File: src/rtl/h_u_seg_rca.sv
// Segmented ripple-carry adder: one K-bit segment per cycle,
// carry held in a register, valid/ready on both sides.
module h_u_seg_rca #(
  parameter int N = 12,
  parameter int K = 4
) (
  input  logic         clk,
  input  logic         rst_n,
  input  logic         in_valid,
  output logic         in_ready,
  input  logic [N-1:0] a,
  input  logic [N-1:0] b,
  input  logic         cin,
  input  logic         is_signed,
  output logic         out_valid,
  input  logic         out_ready,
  output logic [N:0]   out,
  output logic         busy
);

  localparam int S  = N / K;
  localparam int SW = (S > 1) ? $clog2(S) : 1;

  if (N < 2 || K < 1 || K > N || (N % K) != 0) begin : g_bad_param
    $error("h_u_seg_rca: need N>=2, 1<=K<=N, N%%K==0");
  end

  typedef enum logic [1:0] {
    IDLE,
    RUN,
    DONE
  } state_t;

  state_t        state;
  state_t        state_nxt;
  logic [SW-1:0] seg;
  logic          carry;
  logic [N-1:0]  a_sh;
  logic [N-1:0]  b_sh;
  logic [N-1:0]  result;
  logic          a_msb;
  logic          b_msb;
  logic          sgn;
  logic [K:0]    seg_sum;
  logic [N+K-1:0] res_cat;
  logic          last;
  logic          msb;
  logic          accept;

  // Operands shift down one segment per cycle; sums enter
  // the result from the top so no variable indexing is needed.
  always_comb begin
    seg_sum = {1'b0, a_sh[K-1:0]}
            + {1'b0, b_sh[K-1:0]}
            + {{K{1'b0}}, carry};
    res_cat = {seg_sum[K-1:0], result};
    last    = (seg == SW'(S - 1));
    msb     = sgn ? (a_msb ^ b_msb ^ seg_sum[K])
                  : seg_sum[K];
    accept  = (state == IDLE) && in_valid && in_ready;
  end

  always_comb begin
    state_nxt = state;
    unique case (state)
      IDLE:    if (accept)    state_nxt = RUN;
      RUN:     if (last)      state_nxt = DONE;
      DONE:    if (out_ready) state_nxt = IDLE;
      default:                state_nxt = IDLE;
    endcase
  end

  always_ff @(posedge clk or negedge rst_n) begin
    if (!rst_n) begin
      state     <= IDLE;
      seg       <= '0;
      carry     <= 1'b0;
      a_sh      <= '0;
      b_sh      <= '0;
      result    <= '0;
      a_msb     <= 1'b0;
      b_msb     <= 1'b0;
      sgn       <= 1'b0;
      in_ready  <= 1'b0;
      out_valid <= 1'b0;
      out       <= '0;
      busy      <= 1'b0;
    end else begin
      state <= state_nxt;
      unique case (state)
        IDLE: begin
          if (accept) begin
            a_sh     <= a;
            b_sh     <= b;
            a_msb    <= a[N-1];
            b_msb    <= b[N-1];
            sgn      <= is_signed;
            carry    <= cin;
            seg      <= '0;
            in_ready <= 1'b0;
            busy     <= 1'b1;
          end else begin
            in_ready <= 1'b1;
          end
        end
        RUN: begin
          carry  <= seg_sum[K];
          result <= res_cat[N+K-1:K];
          a_sh   <= a_sh >> K;
          b_sh   <= b_sh >> K;
          seg    <= seg + 1'b1;
          if (last) begin
            out       <= {msb, res_cat[N+K-1:K]};
            out_valid <= 1'b1;
          end
        end
        DONE: begin
          if (out_ready) begin
            out_valid <= 1'b0;
            in_ready  <= 1'b1;
            busy      <= 1'b0;
          end
        end
        default: begin
          in_ready <= 1'b0;
        end
      endcase
    end
  end

endmodule

File: config.mk
export PLATFORM = ihp-sg13g2
export DESIGN_NAME = h_u_seg_rca
export DESIGN_NICKNAME = d
export VERILOG_FILES = /design/src/rtl/h_u_seg_rca.sv
export SDC_FILE = /design/constraint.sdc
export NUM_CORES = 1
export LEC_CHECK = 0
export BUFFER_PORTS_ARGS = -buffer_cell sg13g2_buf_2
export CORE_MARGIN = 20
export CORE_UTILIZATION = 48
export DETAILED_ROUTE_END_ITERATION = 7
export PLACE_DENSITY = 0.71
export SETUP_SLACK_MARGIN = 0.05
export SYNTH_ARGS = -nofsm -noshare
export SYNTH_HDL_FRONTEND = slang
export SYNTH_SLANG_ARGS = --single-unit
File: constraint.sdc
create_clock -name clk -period 1.12 [get_ports clk]
set_input_delay 0.112 -clock clk [delete_from_list [all_inputs] [get_ports clk]]
set_output_delay 0.112 -clock clk [all_outputs]
set_load 0.03 [all_outputs]
==> results.sh, run 1 <==
export IMPL_grt_max_degree=9
export IMPL_cp_common_cell="buf_1"
export IMPL_netlist_instances=249
export IMPL_path_cells="nor2b_2, buf_1, buf_1, and2_1, a21oi_1, o21ai_1"
export IMPL_cts_root_buffer="buf_4"
export IMPL_netSwitchingPower_w=0.00221
export IMPL_status="completed"
export IMPL_drt_wl_total_um=7680
export IMPL_ir_drop_mv=15.4
export IMPL_hold_violations=0
export IMPL_dr_pass1_iters=4
export IMPL_dp_hpwl_um=6050
export IMPL_place_gp_congestion=0.503
export IMPL_critPathKind="reg2reg"
export IMPL_cp_slowest_cell="dfrbpq_1"
export IMPL_diodes=0
export IMPL_critical_path_required_ps=1220
export IMPL_grt_pass1_wl_um=12200
export IMPL_clkPwrFrac=0.087
export IMPL_syn2layout_area_growth_pct=14.7
export IMPL_ios=46
export IMPL_vias=1912
export IMPL_drt_iter0_markers=88
export IMPL_finalCriticalPeriod_ps=1010
export IMPL_drv_fanout=0
export IMPL_setup_viol=0
export IMPL_syn_avg_cell_area_um2=19.0
export IMPL_core_area_um2=9340
export IMPL_die_h_um=139
export IMPL_synth_nets=279
export IMPL_gr_usage_metal2=0.144
export IMPL_slew_headroom=0.915
export IMPL_crit_family="simple AND/OR/NAND/NOR gates"
export IMPL_cts_hold_buf=0
export IMPL_grt_overflow=0
export IMPL_slew_violations=0
export IMPL_cts_clk_slew_worst_paths_ps=50
export IMPL_drv_cap=0
export IMPL_dp_cells=314
export IMPL_top_usage_layer="Metal2"
export IMPL_io_buffers=45
export IMPL_min_path_type="in2reg"
export IMPL_ant_nets=0
export IMPL_taps=0
export IMPL_cts_buffers=9
export IMPL_fin_area_um2=5420
export IMPL_fin_nets=361
export IMPL_synth_distinct_cells=29
export IMPL_start_util=0.506
export IMPL_critPathArrivalTime_ps=1110
export IMPL_worstPathMaxFanout=7
export IMPL_fmax_ghz=0.992
export IMPL_die_x_um=139
export IMPL_clock_skew_ps=4.95
export IMPL_p_leak_nw=275
export IMPL_grt_pass1_vias=1960
export IMPL_fin_tns_setup_ps=0
export IMPL_dieArea_um2=19400
export IMPL_finalCritPeriodShare=0.900
export IMPL_cts_sinks=56
export IMPL_grt_total_usage=0.0559
export IMPL_gr_usage_metal4=0.000962
export IMPL_yosysWarnings=1
export IMPL_worst_slew_pin_slew_ps=213
export IMPL_start_kind="flip-flop"
export IMPL_use_metal3=0.0864
export IMPL_p_int_w=0.00553
export IMPL_clk_latency_ps=230
export IMPL_final_cells=329
export IMPL_h_tree_depth=3
export IMPL_drive_above_1_share=0.225
export IMPL_power_density_nw_per_um2=1430
export IMPL_rsz0062_at_grt="yes"
export IMPL_drcViolationCount=0
export IMPL_clockBufferDepth=2
export IMPL_row_count=25
export IMPL_p_comb_frac=0.345
export IMPL_path_buf_inv=2
export IMPL_avgViaCountPerCell=5.81
export IMPL_placed_area_um2=5240
export IMPL_pwr_share_seq=0.568
export IMPL_ys_seq_elements=56
export IMPL_antenna_found_initial=0
export IMPL_sw_frac_of_total=0.286
export IMPL_slowest_delay_ps=240
export IMPL_cts_tree="done"
export IMPL_wl_per_cell_um=23.4
export IMPL_yosysSeqAreaShare=0.580
export IMPL_end_kind="flip-flop"
export IMPL_synth_area_um2=4730
## per-layer routing
metal   up-vias  wire length, um
Metal4        0              155
Metal1     1062                -
Metal5        -                0
Metal2      825             4200
Metal3       25             3330
## cells in the mapped netlist, drive strengths merged
master  instances  area share
mux2           17       0.065
nand4           1      0.0023
nor2b           3      0.0065
xnor2           6       0.018
nor2            6      0.0092
and2           20       0.038
inv            12       0.014
nand2          32       0.050
or2             3      0.0058
buf            13       0.036
o21ai          26       0.050
a221oi          1      0.0031
or4             2      0.0061
nand3           4      0.0077
xor2            2      0.0061
a22oi          11       0.025
nand2b          3      0.0058
dfrbpq         56        0.58
nor3            2      0.0054
a21o            8       0.022
a21oi          21       0.043
## flip-flops by register name, indices dropped and copies added (netlist names), 2 cells and up
register,cells
out,13
a_sh,12
b_sh,12
result,8
seg,2
state,2
## worst paths after layout
| kind | end | cells after the start | start | slack (ps) |
|---|---|---|---|---|
| worst max-delay path | a_sh[7] | 6 | state[0] | 110 |
| worst min-delay path | state[1] | 2 | out_ready | 60 |
| worst max register to register | a_sh[7] | 6 | state[0] | 110 |
| worst min register to register | a_sh[6] | 2 | a_sh[6] | 280 |
| max in group asynchronous | b_sh[6] | 3 | rst_n | 640 |
| min in group asynchronous | out[10] | 1 | rst_n | 110 |
## cell type report
type                            instances  area, um^2
Sequential cell                        56        2740
Timing Repair Buffer                   84         733
Inverter                               12        65.3
Clock buffer                            9         131
Fill cell                             500        3920
Multi-Input combinational cell        168        1750
## cells by family (layout without fill, tap and decap cells)
group	Yosys count	after routing	synth area share
AND/OR/NAND/NOR	76	76	0.137
multiplexers	17	17	0.0653
flip-flops	56	56	0.580
buffers and inverters	25	105	0.0499
XOR/XNOR	8	8	0.0246
AO/OA/AOI/OAI	67	67	0.143
## power groups by stage
stage / sequential [W] / combinational, W / clock (W)
floorplan: 0.00456 / 0.00180 / 0
global placement: 0.00442 / 0.00257 / 0
detailed placement: 0.00445 / 0.00262 / 0
CTS: 0.00441 / 0.00264 / 0.000703
global route: 0.00448 / 0.00295 / 0.000753
finish: 0.00440 / 0.00267 / 0.000672
## stage by stage
step                      power [W]  worst slack (ps)  hold WS (ps)  utilization
after floorplan             0.00636               192           193            -
after global routing        0.00819              39.4          38.5        0.580
after global placement      0.00700               155           271        0.561
final                       0.00774               112          56.6        0.580
after CTS                   0.00775              78.9          38.8        0.575
after detailed placement    0.00706               107           276        0.561
## timing repair
item,CTS,global route
resized for setup,0,3
setup buffers,0,6
endpoints found under the setup margin,0,18
## layout by cell type, fill, tap and decap left out, types with 2 or more instances in the layout
cell,count
buf_2,56
and2_1,20
nor2b_1,2
nand2_1,31
xor2_1,2
inv_1,12
a21oi_1,19
buf_4,12
xnor2_1,6
dfrbpq_1,56
buf_1,25
a21oi_2,2
or4_1,2
mux2_1,17
a21o_1,7
nand3_1,4
nand2b_1,3
nor2_1,6
or2_1,3
a22oi_1,11
o21ai_1,26
Note: power is estimated with default switching activity, not from simulation.
==> inputs of run 2 (changes only) <==
==> constraint.sdc (replaced) <==
create_clock -name clk -period 1.12 [get_ports clk]
set_input_delay 0.056 -clock clk [delete_from_list [all_inputs] [get_ports clk]]
set_output_delay 0.056 -clock clk [all_outputs]
set_load 0.03 [all_outputs]
==> results.sh, run 2 (synthesis gave the netlist of run 1 again) <==
export IMPL_status="completed"
export IMPL_syn2layout_area_growth_pct=17.7
export IMPL_cts_clk_slew_worst_paths_ps=50
export IMPL_row_count=25
export IMPL_regToRegStartpoint="b_sh[0]"
export IMPL_drive_above_1_share=0.231
export IMPL_dieArea_um2=19400
export IMPL_path_buf_inv=0
export IMPL_worstPathMaxFanout=6
export IMPL_clk_latency_ps=230
export IMPL_pwr_share_seq=0.565
export IMPL_hp_start="b[10]"
export IMPL_dp_hpwl_um=6190
export IMPL_dr_pass1_iters=4
export IMPL_clock_skew_ps=6.54
export IMPL_sw_frac_of_total=0.286
export IMPL_fin_tns_setup_ps=0
export IMPL_grt_pass1_vias=2056
export IMPL_core_area_um2=9340
export IMPL_largest_reg_flops=13
export IMPL_whs_ps=25.3
export IMPL_cts_tree="done"
export IMPL_io_buffers=45
export IMPL_slowest_delay_ps=240
export IMPL_netSwitchingPower_w=0.00223
export IMPL_min_path_cells=3
export IMPL_p_int_w=0.00557
export IMPL_slew_headroom=0.911
export IMPL_ant_nets=0
export IMPL_ir_drop_mv=11.4
export IMPL_fillCellCount=490
export IMPL_cp_num_cells=5
export IMPL_place_gp_congestion=0.504
export IMPL_fin_util=0.595
export IMPL_reg2regPathDepth=5
export IMPL_end_kind="flip-flop"
export IMPL_finalCritPeriodShare=0.865
export IMPL_start_util=0.506
export IMPL_min_path_type="in2reg"
export IMPL_regArea_um2=2750
export IMPL_drv_cap=0
export IMPL_worst_slew_pin_slew_ps=222
export IMPL_power_density_nw_per_um2=1400
export IMPL_layout_common_cells="dfrbpq_1 (55), buf_2 (54), nand2_1 (31), o21ai_1 (26)"
export IMPL_cp_slowest_cell="dfrbpq_1"
export IMPL_grt_max_degree=9
export IMPL_reg2reg_slack_ps=150
export IMPL_wl_metal3_um=3440
export IMPL_fin_nets=365
export IMPL_critical_path_required_ps=1230
export IMPL_fmax_ghz=1.03
export IMPL_clockBufferDepth=2
export IMPL_hold_violations=0
export IMPL_finalCriticalPeriod_ps=968
export IMPL_ios=46
export IMPL_crit_family="compound AO/OA/AOI/OAI gates"
export IMPL_p_leak_nw=269
export IMPL_drcViolationCount=0
export IMPL_cts_sinks=56
export IMPL_worst_hold_path_endpoint="b_sh[10]"
export IMPL_grt_total_usage=0.0599
export IMPL_die_h_um=139
export IMPL_cts_root_buffer="buf_4"
export IMPL_top_regs="out: 13 flops, a_sh: 12 flops, b_sh: 12 flops"
export IMPL_rsz0062_at_grt="yes"
export IMPL_vias=1910
export IMPL_setup_viol=0
export IMPL_final_common_cell="dfrbpq_1"
export IMPL_r2r_end="result[11]"
export IMPL_regMostFlops="out"
export IMPL_multi_input_area_um2=1750
export IMPL_wl_per_cell_um=23.8
export IMPL_grt_pass1_wl_um=13100
export IMPL_avgViaCountPerCell=5.74
export IMPL_critPathKind="reg2reg"
export IMPL_antenna_found_initial=0
export IMPL_p_comb_frac=0.346
export IMPL_taps=0
export IMPL_wl_metal2_um=4390
export IMPL_clkPwrFrac=0.089
export IMPL_start_kind="flip-flop"
export IMPL_slew_violations=0
export IMPL_drt_iter0_markers=177
export IMPL_drv_fanout=0
export IMPL_drt_wl_total_um=7920
export IMPL_diodes=0
export IMPL_critPathArrivalTime_ps=1080
export IMPL_path_cells="a21o_1, a21o_2, a21oi_2, or4_1, nand3_1"
export IMPL_cts_buffers=9
export IMPL_wl_metal4_um=95
export IMPL_grt_overflow=0
export IMPL_die_x_um=139
export IMPL_h_tree_depth=3
## run 2: cell count changes in the layout (fill, tap and decap cells not counted), moves of 2 or more
cell | previous run | this run
buf_2 | 56 | 54
dlygate4sd3_1 | 0 | 9
buf_4 | 12 | 14
buf_1 | 25 | 19
## run 2: timing repair
item                                    in CTS  in global routing
hold endpoints to repair                     8                  2
hold buffers                                 8                  1
resized for setup                            0                 10
endpoints found under the setup margin       0                 30
setup buffers                                0                  5
## run 2: per-layer routing
metal,vias up,part of all wire,global-route usage
Metal1,1064,-,-
Metal2,828,0.55,0.152
Metal4,0,0.012,0.000722
Metal5,-,0,0
Metal3,18,0.43,0.0946
## run 2: power groups by stage
stage	logic [W]	registers [W]	clock network, W
detailed placement	0.00261	0.00445	0
global placement	0.00254	0.00443	0
floorplan	0.00180	0.00456	0
CTS	0.00263	0.00441	0.000713
global route	0.00302	0.00449	0.000781
finish	0.00270	0.00441	0.000691
## run 2: area by class of cell
| cell class | instances | share of cell area |
|---|---|---|
| Clock buffer | 9 | 0.0235 |
| Inverter | 12 | 0.0117 |
| Timing Repair Buffer | 88 | 0.157 |
| Multi-Input combinational cell | 168 | 0.315 |
| Sequential cell | 56 | 0.494 |
## run 2: worst min-delay path: cells and delay by family
kind | cells | cell delay [ps]
compound gates | 1 | 70
buf+inv | 2 | 100
## run 2: worst max path at each step
| stage | end | slack, ps | from |
|---|---|---|---|
| floorplan | a_sh[10] | 190 | in_ready |
| global placement | a_sh[9] | 130 | in_ready |
| detailed placement | result[5] | 90 | state[1] |
| CTS | b_sh[6] | 70 | state[0] |
| global route | a_sh[3] | 30 | state[1] |
| finish | result[11] | 150 | b_sh[0] |
## run 2: stage by stage
step / cells / worst slack (ps) / area, um^2 / total power (W)
after floorplan: 249 / 192 / 4730 / 0.00636
after global placement: 310 / 130 / 5220 / 0.00697
after detailed placement: 310 / 94.0 / 5220 / 0.00706
after CTS: 327 / 74.4 / 5480 / 0.00776
after global routing: 333 / 29.7 / 5560 / 0.00830
final: 333 / 152 / 5560 / 0.00780
==> inputs of run 3 (changes only) <==
--- a/config.mk
+++ b/config.mk
@@ -9,7 +9,7 @@
 export CORE_MARGIN = 20
 export CORE_UTILIZATION = 48
 export DETAILED_ROUTE_END_ITERATION = 7
-export PLACE_DENSITY = 0.71
+export PLACE_DENSITY_LB_ADDON = 0.15
 export SETUP_SLACK_MARGIN = 0.05
 export SYNTH_ARGS = -nofsm -noshare
 export SYNTH_HDL_FRONTEND = slang
==> results.sh, run 3 (synthesis gave the netlist of run 1 again) <==
export IMPL_worst_hold_path_endpoint="a_sh[6]"
export IMPL_reg2reg_slack_ps=110
export IMPL_drv_cap=0
export IMPL_grt_max_degree=9
export IMPL_wl_per_cell_um=23.3
export IMPL_row_count=25
export IMPL_ant_nets=0
export IMPL_fmax_ghz=0.986
export IMPL_ios=46
export IMPL_status="completed"
export IMPL_fin_tns_setup_ps=0
export IMPL_drive_above_1_share=0.221
export IMPL_clk_latency_ps=240
export IMPL_grt_total_usage=0.0583
export IMPL_slew_violations=0
export IMPL_drv_fanout=0
export IMPL_min_path_type="in2reg"
export IMPL_setup_viol=0
export IMPL_setup_slack_ps=106
export IMPL_worst_slew_pin_slew_ps=220
export IMPL_vias=1937
export IMPL_die_x_um=139
export IMPL_cts_buffers=9
export IMPL_p_leak_nw=263
export IMPL_ir_drop_mv=10.9
export IMPL_dp_hpwl_um=6060
export IMPL_slowest_delay_ps=220
export IMPL_place_gp_congestion=0.489
export IMPL_die_h_um=139
export IMPL_clock_skew_ps=3.35
export IMPL_finalCritPeriodShare=0.905
export IMPL_cts_clk_slew_worst_paths_ps=50
export IMPL_r2r_end="b_sh[9]"
export IMPL_reg2regPathDepth=6
export IMPL_finalCriticalPeriod_ps=1010
export IMPL_critPathKind="reg2reg"
export IMPL_io_buffers=45
export IMPL_start_kind="flip-flop"
export IMPL_diodes=0
export IMPL_clockBufferDepth=2
export IMPL_dr_pass1_iters=4
export IMPL_fin_nets=372
export IMPL_drt_iter0_markers=83
export IMPL_cts_root_buffer="buf_4"
export IMPL_grt_pass1_vias=1985
export IMPL_drcViolationCount=0
export IMPL_dieArea_um2=19400
export IMPL_syn2layout_area_growth_pct=18.7
export IMPL_hp_start="a[6]"
export IMPL_antenna_found_initial=0
export IMPL_worstPathMaxFanout=7
export IMPL_grt_pass1_wl_um=12500
export IMPL_h_tree_depth=3
export IMPL_whs_ps=22.0
export IMPL_core_area_um2=9340
export IMPL_critical_path_required_ps=1240
export IMPL_min_path_cells=3
export IMPL_taps=0
export IMPL_top_regs="out: 13 flops, a_sh: 12 flops, b_sh: 12 flops"
export IMPL_slew_headroom=0.912
export IMPL_path_cells="nand2_1, a21o_2, buf_8, buf_2, a22oi_1, inv_1"
export IMPL_p_total_w=0.00780
export IMPL_layout_common_cells="dfrbpq_1 (56), buf_2 (56), nand2_1 (31), o21ai_1 (26), buf_1 (25)"
export IMPL_cp_slowest_cell="dfrbpq_1"
export IMPL_avgViaCountPerCell=5.70
export IMPL_cts_tree="done"
export IMPL_drt_wl_total_um=7910
export IMPL_hold_violations=0
export IMPL_regMostFlops="out"
export IMPL_end_kind="flip-flop"
export IMPL_pre_cts_ws_ps=91.2
export IMPL_rsz0062_at_grt="no"
export IMPL_critPathArrivalTime_ps=1140
export IMPL_start_util=0.506
export IMPL_regToRegStartpoint="in_ready"
export IMPL_grt_overflow=0
export IMPL_largest_reg_flops=13
export IMPL_power_density_nw_per_um2=1390
export IMPL_cts_sinks=56
## run 3: cell count changes in the layout (fill, tap and decap cells not counted)
cell,delta
dlygate4sd3_1,+2
a21o_1,-1
dfrbpq_1,+1
and2_2,-1
and2_1,+1
buf_4,-3
a21o_2,+1
buf_2,+2
dfrbpq_2,-1
buf_1,+6
## run 3: worst max path at each step
stage          startpoint        to  depth (start not counted)
2_1_floorplan    in_ready  a_sh[10]                          6
3_3_place_gp     state[0]   b_sh[7]                          6
3_5_place_dp     state[0]   a_sh[3]                          5
4_1_cts          state[0]   a_sh[3]                          5
5_1_grt          state[0]   b_sh[2]                          6
6_report         in_ready   b_sh[9]                          6
## run 3: timing repair
| item | in CTS | in global routing |
|---|---|---|
| endpoints found under the setup margin | 0 | 25 |
| gates resized for setup | 0 | 3 |
| setup buffers | 0 | 10 |
| hold buffers | 9 | 2 |
| endpoints found under the hold margin | 9 | 2 |
## run 3: metal layers
layer	vias to the layer above	wire, um	GRT usage
Metal4	0	39	0
Metal3	12	3430	0.0906
Metal1	1078	-	-
Metal5	-	0	0
Metal2	847	4450	0.150
## run 3: layout make-up
type                       instances  area, um^2
clock buffer                       9         131
fill                             512        3730
inverter                          12        65.3
multi-input combinational        168        1750
sequential                        56        2740
timing repair buffer              95         922
## run 3: where the power goes
| part | total [W] | internal (W) | switching (W) |
|---|---|---|---|
| clock | 0.000690 | 0.000296 | 0.000393 |
| combinational | 0.00271 | 0.00129 | 0.00142 |
| sequential | 0.00440 | 0.00400 | 0.000401 |
| total | 0.00780 | 0.00559 | 0.00222 |
## run 3: worst max-delay path, delay by kind of cell, from the launching register on
family	cells	cell delay, ps
flip-flops	1	220
AO/OA/AOI/OAI	2	320
buffers and inverters	3	250
AND/OR/NAND/NOR	1	120
## run 3: through the flow
step / area (um^2) / util / std cells
global placement: 5220 / 0.559 / 310
floorplan: 4730 / - / 249
global route: 5610 / 0.600 / 340
CTS: 5500 / 0.589 / 328
detailed placement: 5220 / 0.559 / 310
finish: 5610 / 0.600 / 340
